$ cat src/rtl/pt5_pkg.sv
// Shared constants, state type and trit helper for the PT-5 trit feeder.
// The feeder unpacks base-3 offset-coded bytes into 2-bit lane trits.
package pt5_pkg;

  localparam logic [1:0] TRIT_ZERO = 2'b00;
  localparam logic [1:0] TRIT_POS  = 2'b01;
  localparam logic [1:0] TRIT_NEG  = 2'b10;

  localparam logic [7:0] PT5_MAX        = 8'd242;
  // Five digits of 1 (11111 in base 3): every trit decodes to zero.
  localparam logic [7:0] PT5_ZERO_BYTE  = 8'd121;
  localparam int         TRITS_PER_BYTE = 5;

  typedef enum logic {
    IDLE  = 1'b0,
    SHIFT = 1'b1
  } state_t;

  function automatic logic [1:0] digit_to_trit(input logic [1:0] d);
    case (d)
      2'd0:    return TRIT_NEG;
      2'd1:    return TRIT_ZERO;
      2'd2:    return TRIT_POS;
      default: return TRIT_ZERO;
    endcase
  endfunction

endpackage

$ cat src/rtl/pt5_divmod3.sv
// Combinational divide-by-3 and modulo-3 of an 8-bit operand.
// One instance per operand stream peels off the least significant base-3 digit.
module pt5_divmod3 (
  input  logic [7:0] a,
  output logic [7:0] q,
  output logic [1:0] r
);

  assign q = a / 8'd3;
  assign r = 2'(a % 8'd3);

endmodule

$ cat src/rtl/pt5_trit_feeder.sv
// Accepts PT-5 weight/input byte pairs and issues one trit pair per cycle to a lane.
// state | meaning
// IDLE  | no byte pair held; s_ready high, outputs hold last trits
// SHIFT | issuing trits of the held pair, LSD first, one per unstalled edge
module pt5_trit_feeder
  import pt5_pkg::*;
#(
  parameter int CNT_W          = 32,
  parameter int TRITS_PER_BYTE = 5
) (
  input  logic             clk,
  input  logic             reset,
  input  logic             s_valid,
  output logic             s_ready,
  input  logic [7:0]       s_weight_byte,
  input  logic [7:0]       s_input_byte,
  input  logic             s_last,
  input  logic [2:0]       s_tail_trits,
  input  logic             stall,
  output logic [1:0]       weight,
  output logic [1:0]       trit_in,
  output logic             enable,
  output logic             frame_done,
  output logic             decode_err,
  output logic [CNT_W-1:0] trit_count,
  output logic [CNT_W-1:0] err_count
);

  state_t     state, state_next;
  logic [7:0] w_rem, x_rem, w_div, x_div;
  logic [1:0] w_mod, x_mod;
  logic [2:0] idx, n_q, tail_n;
  logic       last_q;
  logic       issue, final_trit, accept, w_bad, x_bad;

  pt5_divmod3 u_div_w (.a(w_rem), .q(w_div), .r(w_mod));
  pt5_divmod3 u_div_x (.a(x_rem), .q(x_div), .r(x_mod));

  assign w_bad      = s_weight_byte > PT5_MAX;
  assign x_bad      = s_input_byte > PT5_MAX;
  assign final_trit = (idx == n_q - 3'd1);
  assign issue      = (state == SHIFT) && !stall;
  // Ready on the final trit lets the next pair load with no bubble.
  assign s_ready    = (state == IDLE) || (issue && final_trit);
  assign accept     = s_valid && s_ready;

  always_comb begin
    tail_n = 3'(TRITS_PER_BYTE);
    if (s_last && (s_tail_trits >= 3'd1) && (s_tail_trits <= 3'(TRITS_PER_BYTE)))
      tail_n = s_tail_trits;
  end

  always_comb begin
    state_next = state;
    case (state)
      IDLE:    if (accept) state_next = SHIFT;
      SHIFT:   if (issue && final_trit && !accept) state_next = IDLE;
      default: state_next = IDLE;
    endcase
  end

  always_ff @(posedge clk or posedge reset) begin
    if (reset) state <= IDLE;
    else       state <= state_next;
  end

  always_ff @(posedge clk or posedge reset) begin
    if (reset) begin
      w_rem      <= '0;
      x_rem      <= '0;
      idx        <= '0;
      n_q        <= '0;
      last_q     <= 1'b0;
      weight     <= TRIT_ZERO;
      trit_in    <= TRIT_ZERO;
      enable     <= 1'b0;
      frame_done <= 1'b0;
      decode_err <= 1'b0;
      trit_count <= '0;
      err_count  <= '0;
    end else begin
      enable     <= 1'b0;
      frame_done <= 1'b0;
      if (issue) begin
        weight     <= digit_to_trit(w_mod);
        trit_in    <= digit_to_trit(x_mod);
        enable     <= 1'b1;
        w_rem      <= w_div;
        x_rem      <= x_div;
        idx        <= idx + 3'd1;
        trit_count <= trit_count + CNT_W'(1);
        if (final_trit) frame_done <= last_q;
      end
      // A load in the same edge as the final trit overrides the shift update.
      if (accept) begin
        w_rem  <= w_bad ? PT5_ZERO_BYTE : s_weight_byte;
        x_rem  <= x_bad ? PT5_ZERO_BYTE : s_input_byte;
        n_q    <= tail_n;
        last_q <= s_last;
        idx    <= '0;
        if (w_bad || x_bad) begin
          decode_err <= 1'b1;
          err_count  <= err_count + CNT_W'(1);
        end
      end
    end
  end

endmodule
$ cat config.mk
export PLATFORM = ihp-sg13g2
export DESIGN_NAME = pt5_trit_feeder
export DESIGN_NICKNAME = d
export VERILOG_FILES = /design/src/rtl/pt5_pkg.sv /design/src/rtl/pt5_divmod3.sv /design/src/rtl/pt5_trit_feeder.sv
export SDC_FILE = /design/constraint.sdc
export NUM_CORES = 1
export LEC_CHECK = 0
export BUFFER_PORTS_ARGS = -buffer_cell sg13g2_buf_1
export CAP_MARGIN = 25
export CORE_ASPECT_RATIO = 0.75
export CORE_MARGIN = 20
export CORE_UTILIZATION = 57
export CTS_CLUSTER_DIAMETER = 30
export DETAILED_ROUTE_END_ITERATION = 12
export PLACE_DENSITY = 0.82
export SLEW_MARGIN = 20
export SYNTH_ARGS = -nofsm -noshare
export SYNTH_HDL_FRONTEND = slang
export SYNTH_SLANG_ARGS = --single-unit
$ cat constraint.sdc
create_clock -name clk -period 2.6 [get_ports clk]
set_input_delay 0.13 -clock clk [delete_from_list [all_inputs] [get_ports clk]]
set_output_delay 0.13 -clock clk [all_outputs]
set_load 0.02 [all_outputs]
==> run summary, run 1 <==
Hold Path Cell Cnt - 3
Fin crit period - 1.991 ns
CTS resizes - 0
GRT Total Usage - 8.789%
Min-delay worst type - in -> reg
First-pass GRT wire length - 29.88 mm
Max_cap viols - 0
Syn Std Cell Area - 9549 um2
Vias in the first global route - 4548
CTS buffer count - 17
Commonest non-fill, non-tap cell in the layout - buf_1
Post-Route WL - 18.62 mm
Reg2reg path depth - 9
Post-synth cell types - 31
Seq cells post-synth - 95
Cells after Synth - 578
Die area - 28810 um2
Slew headroom - 86.30%
Hold buffers post-CTS - 2
CTS tree - done
Worst path slowest cell - a221oi_1
Starting DRT DRC Count - 270
ANT cells - 0
P per Cell Area - 480.2 nW/um2
RSZ-0062 raised after global routing - no
Clock root buffer master - buf_8
Fin cells - 694
Clock skew - 0.005333 ns
Core area - 15800 um2
Data arrival, critical path - 2.17 ns
Top cell type's share of synthesized area - 48.74%
Worst R2R Setup Slack - 0.61 ns
Max frequency - 502.3 MHz
Final Net Count - 719
Hold Fails Final Rpt - 0
Initial core utilization - 60.44%
Clk slew on worst S/H paths - 0.03 ns
Final setup viols - 0
Final TNS setup - 0 ns
Die Y - 152.1 um
Fill count - 718
Max VDD drop - 0.006190 V
Drt first pass iters - 5
DR WL Metal3 - 7.577 mm
Crit end category - register
Vias per cell - 6.631
Yosys warning count - 1
Leak pwr - 371.5 nW
CP Cell Sequence - nand2b_2 > inv_8 > buf_1 > nand3_1 > a221oi_1 > buf_1 > and3_1 > nand4_1 > xnor2_1
Placed cell count - 674
Syn Area/Cell - 16.52 um2
Setup Fix Bufs, Post-CTS - 0
Std cell rows - 28
Worst R2R End - err_count[5]$_DFFE_PP0P_
Top area cells in the synthesized netlist - dfrbpq_1 (49%), xnor2_1 (8.5%), nand2_1 (4.6%), nand3_1 (3.3%), o21ai_1 (3.2%)
Remaining DRCs - 0
IO Count - 96
Final ANT Viol Nets - 0
Largest net degree at the start of global routing - 17
CP max FO - 8
Most frequent CP cell - buf_1
Detail Route Metal4 WL - 928 um
Largest stage delay, worst path - 0.37 ns
Drt wl/cell - 26.84 um
Hpwl dp - 14.42 mm
Crit path capture - err_count[5]$_DFFE_PP0P_
Htree depth - 4
Part of the cycle the worst path needs - 76.57%
Crit path launch type - register
Die Span X - 189.5 um
Clk Latency, worst-skew pair - 0.30 ns
GRT overflow - 0
Status - complete, but fails checks
Most frequent cells in the layout - buf_1 (135), dfrbpq_1 (95), nand2_1 (61), xnor2_1 (56), nor2_1 (39)
Critical path data required time - 2.78 ns
Port Buffer Count - 95
Area delta synth->final - 14.99%
Top cell type by total area after synthesis - dfrbpq_1
Placer's final routability congestion estimate - 0.5381
Max-fanout violation count - 1
Share of cells above drive strength 1 - 2.882%
Reg-to-Reg Start - state$_DFF_PP0_
Failing checks - max-fanout violations
Sequential-to-total area share from yosys stat - 48.74%
Slew Viols, Final - 0
Critical path type - reg -> reg
Tapcells - 0
CP startpoint - state$_DFF_PP0_
Initial antenna violation count - 0
Vias - 4602
Net Count, Synth - 602
Max Root-Sink Buffers - 2
Worst slew pin tran - 0.3434 ns
Clk sinks - 95
Metal2 wire length - 10.10 mm
-- through the flow --
stage / power, mW / util, % / instance area (um2) / hold WS (ns) / setup WS, ns
floorplan: 3.581 / - / 9549 / 0.2256 / 0.6239
global placement: 3.837 / 64.52 / 10190 / 0.2692 / 0.6998
detailed placement: 3.912 / 64.52 / 10190 / 0.2690 / 0.6134
CTS: 5.277 / 69.50 / 10980 / 0.005894 / 0.6159
global route: 5.509 / 69.50 / 10980 / 0.01339 / 0.4285
finish: 5.273 / 69.50 / 10980 / 0.01604 / 0.6093
-- kinds of logic after synthesis --
family / share of synthesized area [%]
mux: 1.520
flops: 48.74
buf+inv: 4.903
xor+xnor: 11.40
simple gates: 22.97
compound gates: 10.46
-- layout make-up --
type	count	area [um2]	share of cell area, %
flip-flops and latches	95	4654	42.38
clock inverters	1	5.443	0.04957
clock buffers	17	749.3	6.824
inverters	22	132.5	1.206
repair buffers	137	1012	9.220
multi-input cells	422	4427	40.32
-- sequential cells by signal (all words and copies together), names as in the netlist, 2 cells and up --
signal	flops
err_count	32
idx	3
n_q	3
trit_count	32
trit_in	2
w_rem	8
weight	2
x_rem	8
-- critical path, delay by kind of cell, from the launching register on --
kind / cells / cell delay, ns
AO/OA/AOI/OAI: 1 / 0.37
buffers and inverters: 3 / 0.44
AND/OR/NAND/NOR: 4 / 0.74
flip-flops: 1 / 0.21
XOR/XNOR: 1 / 0.12
-- synth_stat cells --
cell type,number
dfrbpq_1,95
a22oi_1,23
or2_1,8
xor2_1,19
mux2_1,8
buf_8,3
nand2b_1,5
inv_8,1
or3_1,1
xnor2_1,56
and3_1,7
nor3_1,12
o21ai_1,34
and4_1,5
buf_1,34
inv_1,21
nor2b_1,17
a21o_1,7
a21oi_1,18
nor4_2,1
nor2_1,39
nand3b_1,2
nand4_1,25
or4_1,5
a221oi_1,13
nand2b_2,1
and2_1,16
buf_2,2
nand3_1,35
nand2_1,61
nor4_1,4
-- per-layer routing --
metal	vias to the layer above	global-route usage, %	share of wire [%]
Metal1	2306	-	-
Metal2	2111	23.93	54
Metal3	180	12.38	41
Metal4	5	0.1994	5.0
Metal5	-	0	0.12
-- power by group --
group          switching (mW)  internal [mW]
clock network           0.422          0.921
logic                   0.836          0.571
registers               0.177           2.35
-- worst min-delay path by stage --
stage,from,end
final,s_input_byte[5],x_rem[5]$_DFFE_PP0P_
after global routing,s_weight_byte[5],w_rem[5]$_DFFE_PP0P_
after CTS,s_input_byte[5],x_rem[5]$_DFFE_PP0P_
after detailed placement,trit_count[31]$_DFFE_PP0P_,trit_count[31]$_DFFE_PP0P_
after global placement,trit_count[31]$_DFFE_PP0P_,trit_count[31]$_DFFE_PP0P_
after floorplan,s_last,last_q$_DFFE_PP0P_
Power figures use the tool's default switching activity.
==> run 2: changes to the inputs <==
==> constraint.sdc (replaced) <==
create_clock -name clk -period 1.9 [get_ports clk]
set_input_delay 0.095 -clock clk [delete_from_list [all_inputs] [get_ports clk]]
set_output_delay 0.095 -clock clk [all_outputs]
set_load 0.02 [all_outputs]
==> run summary, run 2 (synthesis gave the netlist of run 1 again) <==
Critical path type - in -> reg
CP Cell Sequence - dlygate4sd3_1 > buf_1 > nand4_1 > a21oi_2 > inv_1 > a221oi_1 > buf_2 > buf_1 > and2_1 > nand4_1 > xnor2_1
Port Buffer Count - 95
Tapcells - 0
Max Root-Sink Buffers - 2
Setup Fix Bufs, Post-CTS - 0
Clk pwr share - 25.4%
Clk slew on worst S/H paths - 0.03 ns
Min-delay worst type - in -> reg
Critical path data required time - 2.07 ns
CTS tree - done
Max frequency - 561.8 MHz
Failing checks - max-fanout violations
Htree depth - 4
Hold Crit Start - s_input_byte[3]
Leak pwr - 360.2 nW
Final Net Count - 741
Core area - 15800 um2
Final ANT Viol Nets - 0
Metal2 wire length - 10.30 mm
Total design power - 7.260 mW
Most frequent cells in the layout - buf_1 (141), dfrbpq_1 (95), nand2_1 (61), xnor2_1 (56), nor2_1 (39)
Cell-internal power - 5.281 mW
GRT overflow - 0
Part of the cycle the worst path needs - 93.68%
CP startpoint - s_input_byte[7]
GRT Total Usage - 8.910%
Hpwl dp - 14.41 mm
Max_cap viols - 0
Comb power frac - 27.0%
Placer's final routability congestion estimate - 0.5298
Share of cells above drive strength 1 - 3.771%
Commonest non-fill, non-tap cell in the layout - buf_1
Drt wl/cell - 26.37 um
Post-Route WL - 18.88 mm
RSZ-0062 raised after global routing - no
Biggest registers after layout - err_count: 32 flops, trit_count: 32 flops
Die Span X - 189.5 um
Final TNS setup - 0 ns
Detail Route Metal4 WL - 717 um
Starting DRT DRC Count - 370
Crit end category - register
Vias per cell - 6.542
Reg-to-Reg Start - w_rem[7]$_DFFE_PP0P_
Largest stage delay, worst path - 0.36 ns
Drt first pass iters - 4
Clk sinks - 95
P per Cell Area - 644.4 nW/um2
Data arrival, critical path - 1.95 ns
Remaining DRCs - 0
Initial antenna violation count - 0
Die Y - 152.1 um
CP max FO - 7
Final setup viols - 0
Clk Latency, worst-skew pair - 0.29 ns
Worst R2R Setup Slack - 0.12 ns
Worst path slowest cell - dlygate4sd3_1
Clock skew - 0.006179 ns
Crit path launch type - input pin
Die area - 28810 um2
Slew Viols, Final - 0
Status - complete, but fails checks
Max VDD drop - 0.005987 V
Sequential share of power - 47.6%
DR WL Metal3 - 7.854 mm
Largest net degree at the start of global routing - 17
Area delta synth->final - 17.97%
Hold Fails Final Rpt - 0
Slew headroom - 85.13%
Worst slew pin tran - 0.3729 ns
Switch Pwr - 1.978 mW
Fin crit period - 1.780 ns
First-pass GRT wire length - 30.64 mm
Clock root buffer master - buf_8
CTS buffer count - 17
Vias in the first global route - 4668
Initial core utilization - 60.44%
Max-fanout violation count - 1
ANT cells - 0
Sw Share - 27.25%
IO Count - 96
Std cell rows - 28
Vias - 4684
## run 2: power groups by stage
stage,Combinational (mW),Sequential (mW),Clock [mW]
after floorplan,1.47,3.43,0
after global placement,1.81,3.46,0
after detailed placement,1.91,3.48,0
after CTS,1.94,3.46,1.86
after global routing,2.17,3.49,1.93
final,1.96,3.46,1.84
## run 2: critical path, delay by kind of cell
kind | cells | cell delay [ns]
buffers and inverters | 5 | 0.85
AO/OA/AOI/OAI | 2 | 0.33
XOR/XNOR | 1 | 0.13
AND/OR/NAND/NOR | 3 | 0.56
## run 2: through the flow
stage	utilization [%]	std cells	setup slack (ns)	instance area (um2)	hold WS, ns
final	71.30	716	0.1200	11270	0.02214
after global routing	71.30	716	0.008443	11270	0.03212
after CTS	71.24	716	0.06158	11260	0.01566
after detailed placement	65.02	684	0.09597	10270	0.2737
after global placement	65.02	684	0.2311	10270	0.2647
after floorplan	-	578	0.1926	9551	0.1906
## run 2: cell type report
| cell class | instances | area, um2 |
|---|---|---|
| sequential | 95 | 4654 |
| clock inverter | 1 | 5.443 |
| timing repair buffer | 159 | 1288 |
| inverter | 22 | 134.3 |
| clock buffer | 17 | 749.3 |
| multi-input combinational | 422 | 4434 |
| fill | 692 | 4534 |
## run 2: what timing repair did
item | in CTS | in global routing
gates resized for setup | 0 | 3
endpoints found under the hold margin | 14 | 0
endpoints found under the setup margin | 0 | 3
hold buffers | 14 | 0
## run 2: path summary, 6_finish.rpt
check / endpoint / depth (start not counted)
worst max-delay path: err_count[16]$_DFFE_PP0P_ / 11
worst min-delay path: x_rem[3]$_DFFE_PP0P_ / 3
worst max register to register: w_rem[1]$_DFFE_PP0P_ / 9
worst min register to register: trit_count[31]$_DFFE_PP0P_ / 1
max in group asynchronous: trit_count[0]$_DFFE_PP0P_ / 5
min in group asynchronous: trit_count[22]$_DFFE_PP0P_ / 2
## run 2: layer usage
| metal | part of all wire (%) | up-vias | track usage, % |
|---|---|---|---|
| Metal1 | - | 2348 | - |
| Metal2 | 55 | 2157 | 23.88 |
| Metal3 | 42 | 175 | 12.93 |
| Metal4 | 3.8 | 4 | 0.09204 |
| Metal5 | 0.053 | - | 0 |
==> run 3: changes to the inputs <==
--- a/config.mk
+++ b/config.mk
@@ -5,13 +5,13 @@
 export SDC_FILE = /design/constraint.sdc
 export NUM_CORES = 1
 export LEC_CHECK = 0
-export BUFFER_PORTS_ARGS = -buffer_cell sg13g2_buf_1
 export CAP_MARGIN = 25
 export CORE_ASPECT_RATIO = 0.75
 export CORE_MARGIN = 20
-export CORE_UTILIZATION = 57
+export CORE_UTILIZATION = 63
 export CTS_CLUSTER_DIAMETER = 30
 export DETAILED_ROUTE_END_ITERATION = 12
+export DONT_BUFFER_PORTS = 1
 export PLACE_DENSITY = 0.82
 export SLEW_MARGIN = 20
 export SYNTH_ARGS = -nofsm -noshare
==> run summary, run 3 (synthesis gave the netlist of run 1 again) <==
Status - complete, but fails checks
Failing checks - max-fanout violations
Slew Viols, Final - 0
ANT cells - 0
IO Count - 96
Most frequent cells in the layout - dfrbpq_1 (95), nand2_1 (61), xnor2_1 (56), buf_1 (54), nor2_1 (39)
Die Span X - 182.2 um
GRT overflow - 0
Leak pwr - 307.2 nW
Worst slew pin tran - 0.3449 ns
Finished Core Util - 74.36%
Clock root buffer master - buf_8
Max_cap viols - 0
Final setup viols - 0
Final Net Count - 660
Slew headroom - 86.25%
Part of the cycle the worst path needs - 90.90%
Std cell rows - 27
CP Cell Sequence - xor2_1 > mux2_1 > nand3_1 > a221oi_1 > buf_1 > and2_1 > nand4_1 > xnor2_1
Fin cells - 635
Worst path slowest cell - a221oi_1
CP max FO - 8
Largest stage delay, worst path - 0.26 ns
Port Buffer Count - 0
Die area - 26710 um2
RSZ-0062 raised after global routing - no
Clock skew - 0.006319 ns
CTS tree - done
Max frequency - 579.0 MHz
Hpwl dp - 13.66 mm
Htree depth - 4
Critical path type - reg -> reg
Die Y - 146.6 um
Remaining DRCs - 0
Vias - 4408
Hold path endpoint - n_q[0]$_DFFE_PP0P_
Vias in the first global route - 4374
Reg2reg path depth - 8
Fin crit period - 1.727 ns
Drt first pass iters - 4
Initial core utilization - 66.08%
Crit end category - register
Commonest non-fill, non-tap cell in the layout - dfrbpq_1
Core area - 14450 um2
Vias per cell - 6.942
Max-fanout violation count - 1
Biggest registers after layout - err_count: 32 flops, trit_count: 32 flops
Clk sinks - 95
Max VDD drop - 0.009718 V
Placed cell count - 595
GRT Total Usage - 9.285%
P per Cell Area - 666.2 nW/um2
First-pass GRT wire length - 29.07 mm
Worst R2R Setup Slack - 0.17 ns
Share of cells above drive strength 1 - 3.780%
Final TNS setup - 0 ns
Hold Crit Start - s_last
Clk Latency, worst-skew pair - 0.29 ns
Max Root-Sink Buffers - 2
Total design power - 7.159 mW
Critical path data required time - 2.07 ns
Largest net degree at the start of global routing - 17
Drt wl/cell - 29.04 um
Starting DRT DRC Count - 334
Min-delay worst type - in -> reg
CTS buffer count - 17
Worst R2R End - err_count[16]$_DFFE_PP0P_
Placer's final routability congestion estimate - 0.5202
Crit path launch type - register
Final ANT Viol Nets - 0
Hold Fails Final Rpt - 0
Reg-to-Reg Start - idx[1]$_DFFE_PP0P_
Area delta synth->final - 12.54%
Tapcells - 0
Initial antenna violation count - 0
Hold Path Cell Cnt - 2
Clk slew on worst S/H paths - 0.03 ns
Data arrival, critical path - 1.90 ns
Setup Fix Bufs, Post-CTS - 0
Post-Route WL - 18.44 mm
run 3: cell count changes in the layout (fill, tap and decap cells not counted), sizes merged:
cell         delta
buf            -89
dlygate4sd3     +8
run 3: layer usage:
metal   vias to the layer above  wire length, um  track usage [%]
Metal5                        -                1                0
Metal4                        2              634           0.2029
Metal3                      127             7879            13.95
Metal2                     2086             9922            24.26
Metal1                     2193                -                -
run 3: stage by stage:
| step | area, um2 | setup WS [ns] | hold WS, ns |
|---|---|---|---|
| 3_5_place_dp | 9625 | 0.1393 | 0.1997 |
| 4_1_cts | 10740 | 0.07867 | 0.006606 |
| 5_1_grt | 10750 | 0.02081 | 0.001155 |
| 3_3_place_gp | 9625 | 0.2634 | 0.1957 |
| 2_1_floorplan | 9551 | 0.1926 | 0.1906 |
| 6_report | 10750 | 0.1729 | 0.003669 |
run 3: final cells by class:
cell class	instances	area (um2)
sequential	95	4654
clock inverter	1	5.443
fill	594	3705
clock buffer	17	749.3
inverter	22	134.3
multi-input combinational	422	4434
timing repair buffer	78	769.3
run 3: worst max path at each step:
stage,startpoint,to,slack (ns),cells after the start
final,idx[1]$_DFFE_PP0P_,err_count[16]$_DFFE_PP0P_,0.17,8
after detailed placement,err_count[11]$_DFFE_PP0P_,err_count[31]$_DFFE_PP0P_,0.14,7
after global placement,err_count[11]$_DFFE_PP0P_,err_count[31]$_DFFE_PP0P_,0.26,7
after CTS,err_count[11]$_DFFE_PP0P_,err_count[31]$_DFFE_PP0P_,0.08,7
after floorplan,trit_count[0]$_DFFE_PP0P_,trit_count[31]$_DFFE_PP0P_,0.19,9
after global routing,err_count[11]$_DFFE_PP0P_,err_count[31]$_DFFE_PP0P_,0.02,7
run 3: timing repair:
item                                    in CTS  in global routing
hold buffers                                22                  0
endpoints found under the hold margin       22                  0
resized for setup                            0                  1
endpoints found under the setup margin       0                  6
run 3: report_power, final:
group | total, mW | switching (mW) | internal [mW]
clock | 1.84 | 0.582 | 1.26
combinational | 1.76 | 0.993 | 0.765
sequential | 3.56 | 0.348 | 3.21
run 3: critical path, delay by kind of cell (launching register included):
family	cells	cell delay, ns
AO/OA/AOI/OAI	1	0.26
XOR/XNOR	2	0.26
buffers and inverters	1	0.21
flip-flops	1	0.22
multiplexers	1	0.12
AND/OR/NAND/NOR	3	0.53
